`config.mk`:
```
export PLATFORM = asap7
export DESIGN_NAME = wb_stage
export DESIGN_NICKNAME = d
export VERILOG_FILES = /design/src/rtl/wisc_pkg.sv /design/src/rtl/wb_mux.sv /design/src/rtl/wb_stage.sv
export SDC_FILE = /design/constraint.sdc
export NUM_CORES = 1
export LEC_CHECK = 0
export BUFFER_PORTS_ARGS = -buffer_cell BUFx2_ASAP7_75t_R
export CORE_MARGIN = 1
export CORE_UTILIZATION = 54
export CORNER = BC
export DETAILED_ROUTE_END_ITERATION = 7
export PLACE_DENSITY = 0.86
export SLEW_MARGIN = 5
export SYNTH_ARGS = -nofsm -noshare
export SYNTH_HDL_FRONTEND = slang
export SYNTH_SLANG_ARGS = --single-unit
```
`constraint.sdc`:
```
# times in ps, capacitances in fF
create_clock -name clk -period 188 [get_ports clk]
set_clock_uncertainty 15 [all_clocks]
set_input_delay 37.6 -clock clk [delete_from_list [all_inputs] [get_ports clk]]
set_output_delay 37.6 -clock clk [all_outputs]
set_load 1 [all_outputs]
```
`src/rtl/wisc_pkg.sv`:
```
// Shared types and constants for the writeback stage: data/register widths,
// writeback source selects, FSM state encoding and the MEM/WB register layout.
package wisc_pkg;

  localparam int REG_W  = 3;
  localparam int DATA_W = 16;

  localparam logic [1:0] WB_SEL_ALU = 2'b00;
  localparam logic [1:0] WB_SEL_MEM = 2'b01;
  localparam logic [1:0] WB_SEL_PC  = 2'b10;
  localparam logic [1:0] WB_SEL_IMM = 2'b11;

  typedef enum logic [1:0] {
    ST_RUN      = 2'b00,
    ST_WAIT_MEM = 2'b01,
    ST_HALTED   = 2'b10
  } wb_state_t;

  typedef struct packed {
    logic              valid;
    logic              regwrt;
    logic [REG_W-1:0]  wrsel;
    logic [1:0]        wbsel;
    logic [DATA_W-1:0] alu;
    logic [DATA_W-1:0] mem;
    logic [DATA_W-1:0] pc;
    logic [DATA_W-1:0] imm;
  } memwb_t;

endpackage

```
`src/rtl/wb_mux.sv`:
```
// Pure 4:1 writeback source mux: ALU result, load data, PC+2 or immediate.
module wb_mux
  import wisc_pkg::*;
(
  input  logic [1:0]        i_sel,
  input  logic [DATA_W-1:0] i_alu,
  input  logic [DATA_W-1:0] i_mem,
  input  logic [DATA_W-1:0] i_pc,
  input  logic [DATA_W-1:0] i_imm,
  output logic [DATA_W-1:0] o_wb
);

  always_comb begin
    o_wb = i_alu;
    case (i_sel)
      WB_SEL_ALU: o_wb = i_alu;
      WB_SEL_MEM: o_wb = i_mem;
      WB_SEL_PC:  o_wb = i_pc;
      WB_SEL_IMM: o_wb = i_imm;
      default:    o_wb = i_alu;
    endcase
  end

endmodule

```
`src/rtl/wb_stage.sv`:
```
// Writeback stage: MEM/WB register, source select, late-load wait and HALT retirement.
// Optional macro WB_TIMEOUT_EN bounds the late-load wait to TIMEOUT_CYCLES cycles.
module wb_stage
  import wisc_pkg::*;
#(
  parameter int TIMEOUT_CYCLES = 16
) (
  input  logic              clk,
  input  logic              rst,
  input  logic              in_valid,
  input  logic              in_RegWrt,
  input  logic [REG_W-1:0]  in_WrSel,
  input  logic [1:0]        in_WBSel,
  input  logic [DATA_W-1:0] in_ALUOut,
  input  logic [DATA_W-1:0] in_MemData,
  input  logic [DATA_W-1:0] in_PCInc,
  input  logic [DATA_W-1:0] in_Imm,
  input  logic              in_mem_pending,
  input  logic              in_halt,
  input  logic              mem_done,
  input  logic [DATA_W-1:0] mem_rdata,
  output logic [DATA_W-1:0] WB,
  output logic [REG_W-1:0]  WrSel,
  output logic              RegWrt,
  output logic              wb_stall,
  output logic              halted,
  output logic              err
);

  if (TIMEOUT_CYCLES < 1) begin : g_bad_timeout
    $error("wb_stage: TIMEOUT_CYCLES must be at least 1");
  end

  wb_state_t r_state;
  wb_state_t w_state_nxt;
  memwb_t    r_pipe;
  memwb_t    w_pipe_nxt;
  logic      r_err;
  logic      w_err_nxt;
  logic      w_timeout;

`ifdef WB_TIMEOUT_EN
  localparam int CNT_W = $clog2(TIMEOUT_CYCLES) + 1;
  logic [CNT_W-1:0] r_cnt;

  // Held at zero outside WAIT_MEM, so it always starts from zero on entry.
  always_ff @(posedge clk) begin
    if (rst || r_state != ST_WAIT_MEM) r_cnt <= '0;
    else                               r_cnt <= r_cnt + 1'b1;
  end

  assign w_timeout = (r_cnt == CNT_W'(TIMEOUT_CYCLES - 1));
`else
  assign w_timeout = 1'b0;
`endif

  always_comb begin
    w_state_nxt = r_state;
    w_pipe_nxt  = r_pipe;
    w_err_nxt   = r_err;
    if (mem_done && r_state != ST_WAIT_MEM) w_err_nxt = 1'b1;
    case (r_state)
      ST_RUN: begin
        w_pipe_nxt.valid  = in_valid;
        w_pipe_nxt.regwrt = in_RegWrt;
        w_pipe_nxt.wrsel  = in_WrSel;
        w_pipe_nxt.wbsel  = in_WBSel;
        w_pipe_nxt.alu    = in_ALUOut;
        w_pipe_nxt.mem    = in_MemData;
        w_pipe_nxt.pc     = in_PCInc;
        w_pipe_nxt.imm    = in_Imm;
        // HALT wins over a pending load; the combination itself is a protocol error.
        if (in_valid && in_halt) begin
          w_state_nxt = ST_HALTED;
          if (in_mem_pending) w_err_nxt = 1'b1;
        end else if (in_valid && in_mem_pending) begin
          w_state_nxt = ST_WAIT_MEM;
        end
      end
      ST_WAIT_MEM: begin
        if (mem_done) begin
          w_pipe_nxt.mem = mem_rdata;
          w_state_nxt    = ST_RUN;
        end else if (w_timeout) begin
          w_pipe_nxt.valid = 1'b0;
          w_err_nxt        = 1'b1;
          w_state_nxt      = ST_RUN;
        end
      end
      ST_HALTED: w_state_nxt = ST_HALTED;
      default:   w_state_nxt = ST_RUN;
    endcase
  end

  always_ff @(posedge clk) begin
    if (rst) begin
      r_state <= ST_RUN;
      r_pipe  <= '0;
      r_err   <= 1'b0;
    end else begin
      r_state <= w_state_nxt;
      r_pipe  <= w_pipe_nxt;
      r_err   <= w_err_nxt;
    end
  end

  wb_mux u_wb_mux (
    .i_sel (r_pipe.wbsel),
    .i_alu (r_pipe.alu),
    .i_mem (r_pipe.mem),
    .i_pc  (r_pipe.pc),
    .i_imm (r_pipe.imm),
    .o_wb  (WB)
  );

  assign WrSel    = r_pipe.wrsel;
  assign RegWrt   = r_pipe.valid & r_pipe.regwrt & (r_state == ST_RUN);
  assign wb_stall = (r_state != ST_RUN);
  assign halted   = (r_state == ST_HALTED);
  assign err      = r_err;

endmodule

```
* After elaboration in Yosys (flattened, before gate mapping)
Index checks and enable logic that the tools add are counted. Widths: inputs -> output; s select.
Storage, ports and cells: register bits after elaboration 74, input bits 92, output and inout bits 23, word-level logic and storage cells 40
Cells by class: equal/unequal tests 8, muxes and demuxes 11, bitwise gates (word level) 2, reduce and logical (&&, ||, !) cells 9
Operator list (number):
- $pmux 16 s4 | 1
- $pmux 16 s2 | 1
- $mux 16 | 1
- $eq 2x2->1 const B | 3
- $mux 2 | 3
- $pmux 2 s3 | 1
- $eq 2x1->1 const B | 2
- $logic_not 2->1 | 2
- $mux 1 | 4
- $reduce_and 2->1 | 2
- $reduce_bool 2->1 | 2
- $logic_and 1x1->1 | 3
- $ne 3x3->1 const B | 1
- $and 1x1->1 | 2
- $ne 2x1->1 const B | 1
- $ne 2x2->1 const B | 1

* Longest topological paths before layout
Gate-level depths: netlist (run 1).
word-level depth 6, mapped depth 5

* Modules after synthesis
A second synthesis (run 1) with hierarchy kept.
Unflattened totals: cells, all modules 487, area total of the unflattened synthesis 57.956 sq um
By module, submodules not included:
- wb_stage | times used 1, cells an instance 365, area an instance 46.160 sq um, seq. area each 21.578 sq um
- wb_mux | times used 1, cells an instance 122, area an instance 11.795 sq um, seq. area each 0.000 sq um

* Worst setup path before layout (run 1)
Ideal clock, no wire load.
path type register to output, start point reg r_pipe[65] (netlist bit), end point out WB[12], arrival 124.3 ps, data required time 135.4 ps, path slack 11.1 ps, stages on the path, launching flop included 6, path buffers 2, path through DFFHQNx1 BUFx3 BUFx6f NAND2x1 OA211x2 AO21x1
Between the ends: word-level cells in the longest chain between the ends 2
RTL lines:
- start: declaration | line wb_stage.sv:36 | memwb_t r_pipe;
- start signal: assignment | line wb_stage.sv:102 | r_pipe <= w_pipe_nxt;
- $eq 2x2->1, or another cell as far along | line wb_mux.sv:15 | case (i_sel)
- $pmux 16 s4 (*) | line wb_mux.sv:15
- end: declaration | line wb_stage.sv:22 | output logic [DATA_W-1:0] WB,
Every way passes the cells marked *; elsewhere a longest branch is shown, timed or not.

* Worst setup path after layout (run 1)
start point reg r_pipe[65] (netlist bit), end point out WB[13]
Same word-level chain as after synthesis.

==> impl_results.md, run 1 <==
* Post-Syn Nets at slightly above 500
* Slew headroom at 76.8%
* MaxCap Viol Count at 0
* Power per cell area at ~21000 nW/um^2
* Row count at 36
* Cell variety after synth at 19
* Worst path bufs/invs at 2
* Clk sink count at 74
* Class of the worst hold path: in -> reg
* DR vias/cell at 6.52
* Largest family of logic cells by synthesized area: compound AO/OA/AOI/OAI gates
* Ports at 115
* Antenna Nets Post-Route at 0
* Fill cells at around 480
* Initial core utilization at between 50% and 60%
* Drt total wl at 1260 um
* Cell Area, Synth at 53.1 sq um
* Design area at ~70 sq um
* Worst Hold Path EP: err$_SDFF_PP0_
* Worst path slowest cell: DFFHQNx2
* Yosys reg bits at 74
* Cts bufs inserted at 9
* Post-route setup slack at -60.7 ps
* FF+latch area at ~22 sq um
* VDD IR max at approximately 7 mV
* Routability cong. at 0.545
* CP max stage delay at roughly 54 ps
* Clock Latency Late Sink at roughly 46 ps
* CP Capture Type: output pin
* XOR/XNOR Fraction of Synth Area at 0%
* First-pass GRT wire length at 1920 um
* CP delay by family, top: flip-flops
* CTS max path bufs at 2
* Leak at between 40 and 50 nW
* Adder-cell area share of the yosys netlist at 0%
* Final setup viols at 19
* NumNets Final at approximately 690
* Ratio of cells with drive above 1 in the final layout at between 50% and 60%
* Final worst path period need at approximately 250 ps
* Reg-to-Reg Start: r_state[1]$_SDFFE_PP0P_
* Sequential share of the synthesized area at around two fifths
* Critical path startpoint category: register
* Top sig layer: M5
* Outcome: complete, but fails checks
* Area after DPL at 62.5 sq um
* Multi-input gate area at 26.5 sq um
* Largest net degree at the start of global routing at 49
* Chip height at between 10 and 15 um
* DR pass1 iterations at 4
* Critical path type: reg -> out
* Total core area at 96.1 sq um
* DR iter-0 viols at 98
* WL per Instance at between 1.5 and 2 um
* Htree depth at 3
* Reg clk slew, reported paths at around 26 ps
* Syn-to-layout area delta at 31.4%
* Fin cells at just under 700
* Simple logic cell fraction of the synthesized area at roughly 21%
* M2 wire length at about 440 um
* Worst Hold Depth at 3
* Total power draw at around 1.5 mW
* Avg Cell Area, Syn at between 0.1 and 0.15 sq um
* DRC at 0
* Failing checks: negative setup slack
* Number of global-route vias before repair at between 4000 and 5000
* Pre-CTS setup slack at -4.58 ps
* Mapped Cells at roughly 420
* Share of the synthesized area in compound gates (AO/OA/AOI/OAI) at 28.8%
* R2R cell count at 7
* Critical Path AT at slightly below 200 ps
* Final-report hold violation count at 0
* RSZ-0062 raised after global routing: yes
* GRT overflow at 0
* Final Max Slew Viols at 0
* WL M4 at between 150 and 200 um
* Worst Tran Pin Value at 74.2 ps
* Critical path cell sequence: BUFx12f -> NAND2x1 -> OA211x2 -> AO21x1 -> BUFx3
* Peak fanout along the critical path at 32
* Die Wd at 11.9 um
* Placed Cells at about 600
* Vias after detailed routing at around 4400
* Setup_tns at -928 ps
* Root buffer cell: BUFx2
* CTS tree: built
* Tcrit/Tclk final at 132%
* Hold Startpoint: mem_done
* Achievable frequency at slightly above 4000 MHz
* Final HPWL DP at about 860 um
* Req. time, crit path at 135 ps
* Die area at roughly 140 sq um
* Worst r2r dst: r_pipe[44]$_SDFFE_PP0P_
* Ant diodes at 0
* GR Util All Layers at between 10% and 20%
* Routed M3 length at around 600 um
* Yosys warning total at 1
* Setup slack, reg-to-reg at 3 ps
* Port Buffers at around 110
-- power breakdown --
part / switching [mW] / leakage [nW] / internal [mW]
Combinational: 0.186 / 32.0 / 0.257
Clock: 0.203 / 0.875 / 0.131
Sequential: 0.0507 / 11.9 / 0.662
Total: 0.440 / 44.8 / 1.05
-- timing repair --
action / 4_1_cts / 5_1_grt
gates cloned: 1 / 2
pin swaps: 2 / 3
hold endpoints to repair: 56 / 1
resized for setup: 20 / 8
setup endpoints to repair: 19 / 35
setup buffers: 5 / 5
hold buffers: 56 / 1
-- how the worst max path moves through the flow --
stage                            startpoint     end  slack, ps  depth (start not counted)
detailed placement  r_pipe[65]$_SDFFE_PP0P_  WB[13]         -5                          5
CTS                 r_pipe[65]$_SDFFE_PP0P_   WB[4]        -55                          5
floorplan           r_pipe[65]$_SDFFE_PP0P_  WB[12]         11                          5
global route        r_pipe[65]$_SDFFE_PP0P_  WB[13]        -64                          5
global placement    r_pipe[65]$_SDFFE_PP0P_  WB[13]       -0.9                          5
finish              r_pipe[65]$_SDFFE_PP0P_  WB[13]        -61                          5
-- sequential cells by signal, indices dropped and copies added, names as in the netlist --
register  flops
WrSel         3
r_pipe       68
err           1
r_state       2
-- worst min-delay path: stages --
cell and delay (ps):
BUFx2 13, OA21x2 13, OA31x2 15
-- stage by stage --
stage | utilization, % | hold WS [ps]
6_report | 72.7 | 4.51
5_1_grt | 72.7 | 0.247
4_1_cts | 71.7 | 0.117
3_5_place_dp | 65.1 | 33.1
3_3_place_gp | 65.1 | 33.3
2_1_floorplan | - | 33.5
-- routing by layer --
| metal | vias to the layer above | GRT usage [%] |
|---|---|---|
| M1 | 1771 | - |
| M6 | 0 | 0 |
| M5 | 0 | 3.32 |
| M4 | 59 | 4.34 |
| M7 | - | 0 |
| M3 | 288 | 21.1 |
| M2 | 2267 | 23.7 |
-- logic make-up (layout without fill, tap and decap cells) --
| group | count (synthesis) | after routing |
|---|---|---|
| AO/OA/AOI/OAI | 141 | 141 |
| flip-flops | 74 | 74 |
| AND/OR/NAND/NOR | 125 | 125 |
| buffers and inverters | 82 | 261 |
-- synth_stat cells --
| master | n | share of area [%] |
|---|---|---|
| BUFx2 | 27 | 3.7 |
| NAND2x1 | 87 | 14 |
| INVx1 | 42 | 3.5 |
| OA31x2 | 1 | 0.41 |
| AND2x2 | 1 | 0.16 |
| NAND2x2 | 1 | 0.27 |
| OAI21x1 | 1 | 0.22 |
| BUFx6f | 5 | 1.4 |
| AND5x1 | 1 | 0.22 |
| OA211x2 | 88 | 19 |
| INVx3 | 1 | 0.14 |
| OR3x1 | 1 | 0.16 |
| DFFHQNx1 | 74 | 41 |
| BUFx3 | 7 | 1.2 |
| OR2x2 | 16 | 2.6 |
| AND3x1 | 2 | 0.33 |
| OA21x2 | 18 | 3.5 |
| NOR2x1 | 16 | 2.6 |
| AO21x1 | 33 | 5.4 |
-- cell type report --
cell class	count	area share [%]
multi-input cells	266	37.9
flip-flops and latches	74	30.9
clock inverters	1	0.104
inverters	43	2.76
well taps	72	3.01
clock buffers	15	1.82
repair buffers	202	23.5
-- layout by cell type, fill, tap and decap left out, types with 16 or more instances in the layout --
cell type    n
AO21x1      33
BUFx3       29
INVx1       41
OR2x2       16
OA21x2      18
NOR2x1      16
OA211x2     88
NAND2x1     85
DFFHQNx1    72
BUFx2      169
Note: power is estimated with default switching activity, not from simulation.
==> run 2: changes to the inputs <==
--- a/config.mk
+++ b/config.mk
@@ -10,7 +10,7 @@
 export CORE_UTILIZATION = 54
 export CORNER = BC
 export DETAILED_ROUTE_END_ITERATION = 7
-export PLACE_DENSITY = 0.86
+export PLACE_DENSITY = 0.78
 export SLEW_MARGIN = 5
 export SYNTH_ARGS = -nofsm -noshare
 export SYNTH_HDL_FRONTEND = slang
==> constraint.sdc (replaced) <==
# times in ps, capacitances in fF
create_clock -name clk -period 280 [get_ports clk]
set_clock_uncertainty 15 [all_clocks]
set_input_delay 56 -clock clk [delete_from_list [all_inputs] [get_ports clk]]
set_output_delay 56 -clock clk [all_outputs]
set_load 1 [all_outputs]
==> impl_results.md, run 2 (same netlist as run 1, synthesis figures left out) <==
* Critical path startpoint category: register
* Chip height at 11.9 um (unchanged)
* Port Buffers at 114 (unchanged)
* Outcome: finished clean
* Critical Path AT at 204 ps (+8 ps)
* GR Util All Layers at 9.73% (-1.0 points)
* Final Max Slew Viols at 0 (unchanged)
* Most common cell after layout, fill and taps aside: BUFx2
* CTS tree: built
* Slew headroom at 68.2% (-8.6 points)
* Final worst path period need at 275 ps
* Largest net degree at the start of global routing at 75 (+53%)
* Root buffer cell: BUFx2
* Max reg flops at 68 (unchanged)
* Hold_buf cts at 0 (-100%)
* Die Wd at 11.9 um (unchanged)
* Reg with most FFs: r_pipe
* GRT overflow at 0 (unchanged)
* RSZ-0062 raised after global routing: no
* # Post-CTS Setup Buffers at 0 (-5)
* Most frequent cells in the layout: BUFx2, OA211x2, NAND2x1, DFFHQNx1, INVx1
* Clk sink count at 74 (unchanged)
* Number of global-route vias before repair at 3974 (-5.5%)
* Total core area at 96.1 sq um (unchanged)
* Leak at 39.2 nW (-12%)
* Power per cell area at 15900 nW/um^2 (-26%)
* VDD IR max at 5.32 mV (-24%)
* M2 wire length at 429 um (-3.2%)
* DRC at 0 (unchanged)
* Top sig layer: M5
* Critical path type: reg -> out
* Cts bufs inserted at 9 (unchanged)
* CP Capture Type: output pin
* Vias after detailed routing at 3969 (-9.5%)
* Syn-to-layout area delta at 18.5%
* Worst Tran Pin Value at 102 ps (+27.7 ps)
* Die area at 142 sq um (unchanged)
* NumNets Final at 610 (-11%)
* Worst Hold Depth at 2 (-1)
* R2R cell count at 4 (-3)
* Row count at 36 (unchanged)
* Clock Latency Late Sink at 47 ps (about the same)
* Reg clk slew, reported paths at 26 ps (about the same)
* DR pass1 iterations at 3 (-1)
* Critical path cell sequence: BUFx6f -> NAND2x1 -> OA211x2 -> AO21x1 -> BUFx2
* Peak fanout along the critical path at 43 (+34%)
* MaxCap Viol Count at 0 (unchanged)
* Placed Cells at 579 (-1.5%)
* Fin cells at 595 (-12%)
* Tcrit/Tclk final at between 90% and 100%
* Ratio of cells with drive above 1 in the final layout at 51.1% (-7.0 points)
* CTS max path bufs at 2 (unchanged)
* CP max stage delay at 47 ps (-7 ps)
* Routability cong. at 0.535 (-2.0%)
* DR iter-0 viols at 154 (+57%)
* WL per Instance at 1.84 um (-1.5%)
* First-pass GRT wire length at 1770 um (-8.0%)
* Htree depth at 3 (unchanged)
* Initial core utilization at 55.3% (unchanged)
* Routed M3 length at 498 um (-17%)
* # resized after CTS at 0 (-100%)
* WL M4 at 104 um (-34%)
* Achievable frequency at around 3600 MHz
* Setup_tns at 0 ps (+928 ps)
* Class of the worst hold path: in -> reg
* Antenna Nets Post-Route at 0 (unchanged)
* Req. time, crit path at 209 ps (+74 ps)
* Final HPWL DP at 810 um (-5.9%)
* Final-report hold violation count at 0 (unchanged)
* Worst path slowest cell: DFFHQNx2
* Drt total wl at 1100 um (-13%)
* Ant diodes at 0 (unchanged)
* Ports at 115 (unchanged)
* Fill cells at 564 (+19%)
* DR vias/cell at 6.67 (+2.4%)
* Final setup viols at 0 (-19)
* Hold WS at 11.6 ps (+7.09 ps)
## run 2: final timing paths
check / startpoint / to / slack [ps]
worst max-delay path: r_pipe[65]$_SDFFE_PP0P_ / WB[5] / 5
worst min-delay path: in_WrSel[2] / WrSel[2]$_SDFFE_PP0P_ / 12
worst max register to register: r_state[0]$_SDFFE_PP0P_ / r_pipe[21]$_SDFFE_PP0P_ / 68
worst min register to register: err$_SDFF_PP0_ / err$_SDFF_PP0_ / 35
## run 2: area by class of cell
cell class                      count  area [sq um]  share of cell area, %
Multi-Input combinational cell    266          26.3                   41.8
Tap cell                           72          2.10                   3.33
Sequential cell                    74          21.6                   34.3
Clock buffer                       16          1.69                   2.68
Inverter                           43          1.91                   3.03
Timing Repair Buffer              124          9.36                   14.9
## run 2: where the power goes
group	switching (mW)	internal (mW)
clock network	0.136	0.137
registers	0.0337	0.444
logic	0.110	0.138
## run 2: worst max-delay path, delay by kind of cell, from the launching register on
| family | cells | cell delay, ps |
|---|---|---|
| and+or+nand+nor | 1 | 21 |
| buffers and inverters | 2 | 35 |
| AOI/OAI and AO/OA | 2 | 34 |
| DFF | 1 | 47 |
## run 2: metal layers
metal  vias up  track usage, %
M1        1615               -
M2        2037            21.9
M3         239            18.8
M4          78            3.82
M5           0            3.26
M6           0               0
M7           -               0
## run 2: stage by stage
step                power [mW]  area [sq um]  utilization [%]  worst slack [ps]
CTS                       1.00          63.0             65.6              16.1
global placement         0.738          61.3             63.8              70.4
detailed placement       0.740          61.3             63.8              69.5
finish                   0.999          63.0             65.6              4.77
floorplan                0.684          53.1                -              84.7
global route              1.03          63.0             65.6              5.86
